$ cat src/rtl/barrel_projection_wrapper.sv
`timescale 1ns/1ps
`default_nettype none
// ============================================================================
//  Module   : barrel_projection_wrapper
//  Purpose  : Raster-scan address generator for barrel-distortion correction.
//             A pixel counter (X, Y) advances on every accepted AXI-Stream
//             beat. Each beat's coordinates pass through a five-register
//             pipeline: an input capture register, then four mapping stages.
//             The result is the source (x, y) fetch address, which is
//             presented on xOut/yOut with the addr_vld strobe.
//  Options  : BARREL_CLAMP_EN - when defined, the source address is clamped
//             to the visible raster. When undefined, the low 12 bits of the
//             two's-complement result are passed through unchanged.
//  Revision : 1.0 - initial release
// ============================================================================
module barrel_projection_wrapper #(
  parameter int WIDTH   = 1080,
  parameter int HEIGHT  = 960,
  parameter int K       = 1,
  parameter int K_SHIFT = 10
) (
  input  logic        clk,
  input  logic        reset,
  input  logic [15:0] AXIS_IN_tdata,
  input  logic        AXIS_IN_tvalid,
  output logic        AXIS_IN_tready,
  input  logic        AXIS_In_tuser,
  output logic        addr_vld,
  output logic [11:0] xOut,
  output logic [11:0] yOut
);

  // --------------------------------------------------------------------------
  // Constants
  // --------------------------------------------------------------------------
  localparam int CX     = WIDTH / 2;
  localparam int CY     = HEIGHT / 2;
  // r2 is 21 bits and K is a 32-bit parameter, so r2*K needs 53 bits.
  localparam int R2K_W  = 21 + 32;
  localparam int S_W    = R2K_W + 1;
  // A signed 13-bit delta times a non-negative (S_W+1)-bit signed scale.
  localparam int PROD_W = 13 + S_W + 1;

  localparam logic [11:0]              X_LAST = 12'(WIDTH);
  localparam logic [11:0]              Y_LAST = 12'(HEIGHT);
  localparam logic signed [12:0]       CX_S   = 13'(CX);
  localparam logic signed [12:0]       CY_S   = 13'(CY);
  localparam logic signed [PROD_W-1:0] CX_P   = PROD_W'(CX);
  localparam logic signed [PROD_W-1:0] CY_P   = PROD_W'(CY);
`ifdef BARREL_CLAMP_EN
  localparam logic signed [PROD_W-1:0] XMAX_P = PROD_W'(WIDTH - 1);
  localparam logic signed [PROD_W-1:0] YMAX_P = PROD_W'(HEIGHT - 1);
`endif

  // --------------------------------------------------------------------------
  // Signals
  // --------------------------------------------------------------------------
  logic                     accept;

  // Raster counter and the coordinates assigned to the current beat
  logic [11:0]              x_q, y_q;
  logic [11:0]              x_d, y_d;
  logic [11:0]              pix_x, pix_y;

  // Input capture register
  logic                     v0_q;
  logic [11:0]              px0_q, py0_q;

  // Stage 1: centred deltas
  logic                     v1_q;
  logic signed [12:0]       dx1_d, dy1_d;
  logic signed [12:0]       dx1_q, dy1_q;

  // Stage 2: squared radius
  logic                     v2_q;
  logic signed [20:0]       dx_ext, dy_ext;
  logic [20:0]              r2_d, r2_q;
  logic signed [12:0]       dx2_q, dy2_q;

  // Stage 3: scale factor and scaled deltas
  logic                     v3_q;
  logic [R2K_W-1:0]         r2k;
  logic [S_W-1:0]           s_d;
  logic signed [PROD_W-1:0] prodx_d, prody_d;
  logic signed [PROD_W-1:0] prodx_q, prody_q;

  // Stage 4: re-centred source address
  logic signed [PROD_W-1:0] xs, ys;
  logic [11:0]              xo_d, yo_d;

  // Pixel data is carried alongside the stream but is not used for addressing.
  logic                     unused_tdata;
  assign unused_tdata = ^AXIS_IN_tdata;

  // --------------------------------------------------------------------------
  // Handshake
  // --------------------------------------------------------------------------
  // The block is always ready, except while it is held in reset.
  assign AXIS_IN_tready = ~reset;
  assign accept         = AXIS_IN_tvalid & ~reset;

  // Pick the current beat's pixel (start of frame forces 0,0) and the next count
  always_comb begin
    pix_x = AXIS_In_tuser ? 12'd0 : x_q;
    pix_y = AXIS_In_tuser ? 12'd0 : y_q;
    x_d   = pix_x + 12'd1;
    y_d   = pix_y;
    if (pix_x == X_LAST) begin
      x_d = 12'd0;
      y_d = (pix_y == Y_LAST) ? 12'd0 : pix_y + 12'd1;
    end
  end

  // Raster counter plus capture of the accepted beat's coordinates
  always_ff @(posedge clk) begin
    if (reset) begin
      x_q   <= 12'd0;
      y_q   <= 12'd0;
      v0_q  <= 1'b0;
      px0_q <= 12'd0;
      py0_q <= 12'd0;
    end else begin
      v0_q <= accept;
      if (accept) begin
        x_q   <= x_d;
        y_q   <= y_d;
        px0_q <= pix_x;
        py0_q <= pix_y;
      end
    end
  end

  // --------------------------------------------------------------------------
  // Stage 1: offsets from the optical centre
  // --------------------------------------------------------------------------
  // Form the signed offsets of the captured pixel from the optical centre
  always_comb begin
    dx1_d = $signed({1'b0, px0_q}) - CX_S;
    dy1_d = $signed({1'b0, py0_q}) - CY_S;
  end

  // Register the offsets
  always_ff @(posedge clk) begin
    if (reset) begin
      v1_q  <= 1'b0;
      dx1_q <= 13'sd0;
      dy1_q <= 13'sd0;
    end else begin
      v1_q  <= v0_q;
      dx1_q <= dx1_d;
      dy1_q <= dy1_d;
    end
  end

  // --------------------------------------------------------------------------
  // Stage 2: squared radius
  // --------------------------------------------------------------------------
  // Square and sum the offsets; the widening keeps the products exact
  always_comb begin
    dx_ext = 21'(dx1_q);
    dy_ext = 21'(dy1_q);
    r2_d   = $unsigned(dx_ext * dx_ext + dy_ext * dy_ext);
  end

  // Register r2; the offsets travel along for the next stage
  always_ff @(posedge clk) begin
    if (reset) begin
      v2_q  <= 1'b0;
      r2_q  <= 21'd0;
      dx2_q <= 13'sd0;
      dy2_q <= 13'sd0;
    end else begin
      v2_q  <= v1_q;
      r2_q  <= r2_d;
      dx2_q <= dx1_q;
      dy2_q <= dy1_q;
    end
  end

  // --------------------------------------------------------------------------
  // Stage 3: Q12 scale and scaled offsets
  // --------------------------------------------------------------------------
  // Compute s = 1.0 + r2*K/2^K_SHIFT in Q12, then multiply both offsets by s
  always_comb begin
    r2k     = R2K_W'(r2_q) * R2K_W'(K);
    s_d     = S_W'(4096) + S_W'(r2k >> K_SHIFT);
    prodx_d = PROD_W'(dx2_q) * PROD_W'($signed({1'b0, s_d}));
    prody_d = PROD_W'(dy2_q) * PROD_W'($signed({1'b0, s_d}));
  end

  // Register the full-precision products
  always_ff @(posedge clk) begin
    if (reset) begin
      v3_q    <= 1'b0;
      prodx_q <= '0;
      prody_q <= '0;
    end else begin
      v3_q    <= v2_q;
      prodx_q <= prodx_d;
      prody_q <= prody_d;
    end
  end

  // --------------------------------------------------------------------------
  // Stage 4: floor shift, re-centre, optional clamp
  // --------------------------------------------------------------------------
  // Drop the Q12 fraction with an arithmetic (floor) shift and add the centre back
  always_comb begin
    xs = CX_P + (prodx_q >>> 12);
    ys = CY_P + (prody_q >>> 12);
`ifdef BARREL_CLAMP_EN
    if (xs[PROD_W-1])    xo_d = 12'd0;
    else if (xs > XMAX_P) xo_d = 12'(WIDTH - 1);
    else                 xo_d = xs[11:0];
    if (ys[PROD_W-1])    yo_d = 12'd0;
    else if (ys > YMAX_P) yo_d = 12'(HEIGHT - 1);
    else                 yo_d = ys[11:0];
`else
    xo_d = xs[11:0];
    yo_d = ys[11:0];
`endif
  end

`ifndef BARREL_CLAMP_EN
  // Without clamping, only the low 12 bits reach the outputs.
  logic unused_hi;
  assign unused_hi = ^{xs[PROD_W-1:12], ys[PROD_W-1:12]};
`endif

  // Output register: the address updates only on valid results, otherwise it holds
  always_ff @(posedge clk) begin
    if (reset) begin
      addr_vld <= 1'b0;
      xOut     <= 12'd0;
      yOut     <= 12'd0;
    end else begin
      addr_vld <= v3_q;
      if (v3_q) begin
        xOut <= xo_d;
        yOut <= yo_d;
      end
    end
  end

endmodule
`default_nettype wire

$ cat config.mk
export PLATFORM = ihp-sg13g2
export DESIGN_NAME = barrel_projection_wrapper
export DESIGN_NICKNAME = d
export VERILOG_FILES = /design/src/rtl/barrel_projection_wrapper.sv
export SDC_FILE = /design/constraint.sdc
export NUM_CORES = 2
export LEC_CHECK = 0
export ABC_AREA = 1
export BUFFER_PORTS_ARGS = -buffer_cell sg13g2_buf_2
export CAP_MARGIN = 10
export CORE_ASPECT_RATIO = 1.4
export CORE_UTILIZATION = 62
export CTS_CLUSTER_DIAMETER = 60
export CTS_CLUSTER_SIZE = 6
export DETAILED_ROUTE_END_ITERATION = 8
export GPL_ROUTABILITY_DRIVEN = 0
export HOLD_SLACK_MARGIN = 0.03
export PLACE_DENSITY = 0.81
export SKIP_CTS_REPAIR_TIMING = 1
export SLEW_MARGIN = 15
export SYNTH_ARGS = -nofsm -noshare
export SYNTH_HDL_FRONTEND = slang
export SYNTH_SLANG_ARGS = --single-unit
$ cat constraint.sdc
create_clock -name clk -period 9.5 [get_ports clk]
set_clock_uncertainty 0.2 [all_clocks]
set_input_delay 1.9 -clock clk [delete_from_list [all_inputs] [get_ports clk]]
set_output_delay 1.9 -clock clk [all_outputs]
set_load 0.005 [all_outputs]
==> Yosys cells after proc, flatten, opt, wreduce, memory -nomap -nowiden <==
Index checks and enable logic that the tools add are counted.
{ "totals": {"output_inout_bits": 26, "ff_bits": 198} }
{ "op_classes": {"mul": 4, "n_eq_ne": 2, "bitwise_logic": 2, "n_addsub": 8, "n_mux": 5} }
{ "op_table": {"columns": ["cell", "n"], "rows": [
  ["12-bit two-way mux", 5],
  ["13-bit by 15-bit multiplier with 24-bit output", 2],
  ["13-bit by 13-bit multiplier with 21-bit output", 2],
  ["12-bit by 1-bit adder with 12-bit output, second input constant", 2],
  ["21-bit adder", 1],
  ["13-bit by 11-bit adder with 14-bit output, first input constant", 1],
  ["12-bit by 10-bit subtractor with 13-bit output, second input constant", 1],
  ["12-bit by 9-bit subtractor with 13-bit output, second input constant", 1],
  ["10-bit by 12-bit adder with 12-bit output, first input constant", 1],
  ["11-bit by 12-bit adder with 12-bit output, first input constant", 1],
  ["12-bit by 10-bit == test with 1-bit output, second input constant", 1],
  ["12-bit by 11-bit == test with 1-bit output, second input constant", 1],
  ["1-bit bitwise AND", 1],
  ["1-bit inverter", 1]
]} }

==> Depth between registers and ports, before layout <==
{ "depth": {"depth_word": 4, "depth_mapped": 46} }

==> Worst setup path after synthesis <==
OpenSTA, ideal clock, no wires.
{ "synth_path": {"kind": "input to output", "from": "in reset", "to": "out AXIS_IN_tready", "t_arrival_ps": 2313, "path_slack_ps": 5087, "cell_stages": 4, "path_buffers": 3, "path_cell_list": "buf_1 -> inv_1 -> buf_16 -> buf_8"} }
{ "synth_between": {"elab_chain_cells": 1} }
{ "synth_lines": {"columns": ["item", "line", "rtl"], "rows": [
  ["start, declared", "23", "input logic reset,"],
  ["1-bit inverter", "99", "assign AXIS_IN_tready = ~reset;"],
  ["end, declared", "26", "output logic AXIS_IN_tready,"]
]} }
Every way passes these cells.

==> Worst setup path after layout <==
Ends and elaborated chain as after synthesis.

==> results.md <==
- Synth area leaders: xnor2_1 18%, dfrbpq_1 16%, nand2_1 11%
- Final Hold Fails: 0
- Sw Pwr: 1.396 mW
- GR Util All Layers: 11.65%
- Synth area leader: xnor2_1
- Syn-to-layout area delta: 3.698%
- ANT nets after route: 0
- Die ar.: 0.1021 mm²
- Clock latency on the worst-skew pair: 0.31 ns
- Final Non-Filler Cells: 4639
- Crit path top cell by count: buf_2
- Status: finished with violations
- Via density: 5.689
- Internal cell power: 2.576 mW
- CP Max Fanout: 6
- Largest family of logic cells by synthesized area: simple AND/OR/NAND/NOR gates
- Simple-Gate Fraction of Synth Area: 32.06%
- First-pass GRT wire length: 147.5 mm
- Final hold slack: 0.05371 ns
- Vias in the first global route: 24400
- Initial Utilization: 62.82%
- Clock Power Share: 26.1%
- Routed len/inst: 19.65 µm
- Die X: 275.1 µm
- Sw frac: 35.13%
- Global route overflow: 0
- Fmax: 225.3 MHz
- # IOs: 46
- # DRC: 0
- Largest net degree at the start of global routing: 17
- Setup violators final: 0
- Synthesized cell area: 0.05005 mm²
- Post-synth top flop: dfrbpq_1
- Overall via count from detail_route: 26390
- Compound-Gate Fraction of Synth Area: 12.50%
- Critical Path End Type: output pin
- Drt first pass iters: 5
- Slew @ Worst Pin: 0.4760 ns
- Pins over their fanout limit: 1
- Metal3 WL post-DR: 30.36 mm
- Crit share post-route: 46.72%
- Post-synthesis cell type count: 36
- Synthesized flop and latch total: 164
- Critical path arrival: 2.34 ns
- XOR/XNOR share of the synthesized area: 28.19%
- H-tree levels: 5
- Gate Count Post-Synth: 4447
- Synth top cells by count: 777 x nand2_1, 623 x xnor2_1, 472 x nor2_1, 444 x inv_1, 385 x a21oi_1
- Minimum clock period: 4.439 ns
- Share of post-route cells with drive strength above 1: 5.023%
- CTS sink cnt: 164
- Root buffer cell: buf_16
- Ys Warns: 1
- Slowest Stage Delay on Critical Path: 0.18 ns
- CP Launch Type: input port
- Area share of the largest cell type after synthesis: 18.07%
- DRT iter0 DRCs: 1615
- Sequential cell fraction of total power: 27.5%
- Max-cap check violation count: 0
- Slew HR: 81.01%
- Clock buffer depth: 3
- TritonCTS clock tree: built
- Slew Limit Fails: 0
- Crit-path cells: buf_2 -> inv_1 -> buf_2
- Average size of a mapped cell: 11.25 µm²
- CORE AREA: 0.07967 mm²
- Cell area power density: 76.56 mW/mm²
- Initial antenna violation count: 0
- Failing checks: max-fanout violations
- Diodes inserted: 0
- Clock transition at path regs: 0.02 ns
- RSZ-0062 raised after global routing: no
- Rows: 88
- Combinational fraction of design power: 46.4%
- Fin nets: 4657
- Crit path kind: input port to output pin
- Crit-path slowest cell: inv_1
- Req. time, crit path: 7.40 ns
- PortBufs: 29
- WL Metal4: 8.307 mm
- Most common cell in the netlist: nand2_1
- Sequential share of the synthesized area: 16.05%
- HP Class: flip-flop to flip-flop
- Mux contribution to synthesized area: 0%
- Die Y: 371.2 µm
- Leak: 1960 nW
- CTS Buf Count: 49
- Final setup TNS: 0 ns
- Metal2 WL: 52.45 mm
- Tapcells: 0
- Max IR drop VDD: 2.523 mV
- Cell count after placement: 4586
- Routed wire length: 91.14 mm
- Hpwl dp: 76.13 mm
metrics by stage:
| stage | area, µm² | total power [mW] | worst slack, ns | utilization, % |
|---|---|---|---|---|
| 6_report | 51900 | 3.973 | 5.061 | 65.14 |
| 5_1_grt | 51900 | 4.214 | 4.701 | 65.14 |
| 4_1_cts | 51900 | 3.976 | 5.018 | 65.14 |
| 3_5_place_dp | 49650 | 2.924 | 5.019 | 62.32 |
| 3_3_place_gp | 49650 | 2.871 | 5.020 | 62.32 |
| 2_1_floorplan | 51230 | 2.697 | 5.087 | - |
sequential cells by signal (all words and copies together) (netlist names):
register  flops
yOut         12
v3_q          1
addr_vld      1
xOut         12
dx2_q        13
prodx_q      12
v2_q          1
r2_q         11
dy1_q        13
v0_q          1
v1_q          1
px0_q        12
py0_q        12
prody_q      12
dy2_q        13
dx1_q        13
x_q          12
y_q          12
kinds of logic (layout without fill, tap and decap cells):
kind of cell	Yosys count	count (layout)
other	1	164
buffers and inverters	671	700
AND/OR/NAND/NOR	1984	1984
AO/OA/AOI/OAI	655	655
XOR/XNOR	972	972
flip-flops	164	164
power by group through the flow:
stage                     registers [mW]  clock network, mW  logic, mW
after floorplan                     1.06                  0       1.64
after global placement              1.10                  0       1.77
after detailed placement            1.10                  0       1.83
after CTS                           1.09               1.05       1.84
after global routing                1.10               1.07       2.04
final                               1.09               1.04       1.84
final timing paths:
check,start,to,slack [ns],cells after the start
worst max-delay path,reset,AXIS_IN_tready,5.06,3
worst min-delay path,v2_q$_SDFF_PP0_,v3_q$_SDFF_PP0_,0.05,1
worst max register to register,dy1_q[6]$_SDFF_PP0_,r2_q[19]$_SDFF_PP0_,5.23,32
worst min register to register,v2_q$_SDFF_PP0_,v3_q$_SDFF_PP0_,0.05,1
cells in the final DEF (no fill, tap or decap):
master,instances
nor2_1,472
nor4_1,5
buf_2,29
inv_1,448
a21oi_2,4
inv_8,4
nand2b_1,118
nor2b_2,7
nand2_1,777
nor2_2,13
a21o_1,59
nand3_1,154
buf_16,49
nand4_1,7
xor2_1,349
nor2b_1,191
or2_2,1
dfrbpq_1,164
nor3_1,50
inv_4,9
o21ai_1,166
or2_1,12
a22oi_1,40
a21oi_1,385
tiehi,164
inv_2,18
and2_1,67
xnor2_1,623
nand2b_2,6
buf_1,143
a221oi_1,1
nand3b_1,7
nand2_2,93
and3_1,4
metal layers:
metal   track usage (%)  share of wire [%]  up-vias
Metal1                -                  -    14120
Metal2            33.27                 58    11240
Metal3            14.49                 33     1025
Metal4            1.044                9.1        8
Metal5                0              0.029        -
area by class of cell:
class	count	area (µm²)
clock buffer	49	2223
timing repair buffer	172	1301
fill	4398	27770
clock inverter	4	21.77
tie	164	1190
multi-input combinational	3611	36410
sequential	164	8034
inverter	475	2718
worst max-delay path: cells and delay by family:
| kind | cells | cell delay (ns) |
|---|---|---|
| buffers and inverters | 3 | 0.43 |
No activity file was read; power rests on OpenSTA's default activity.
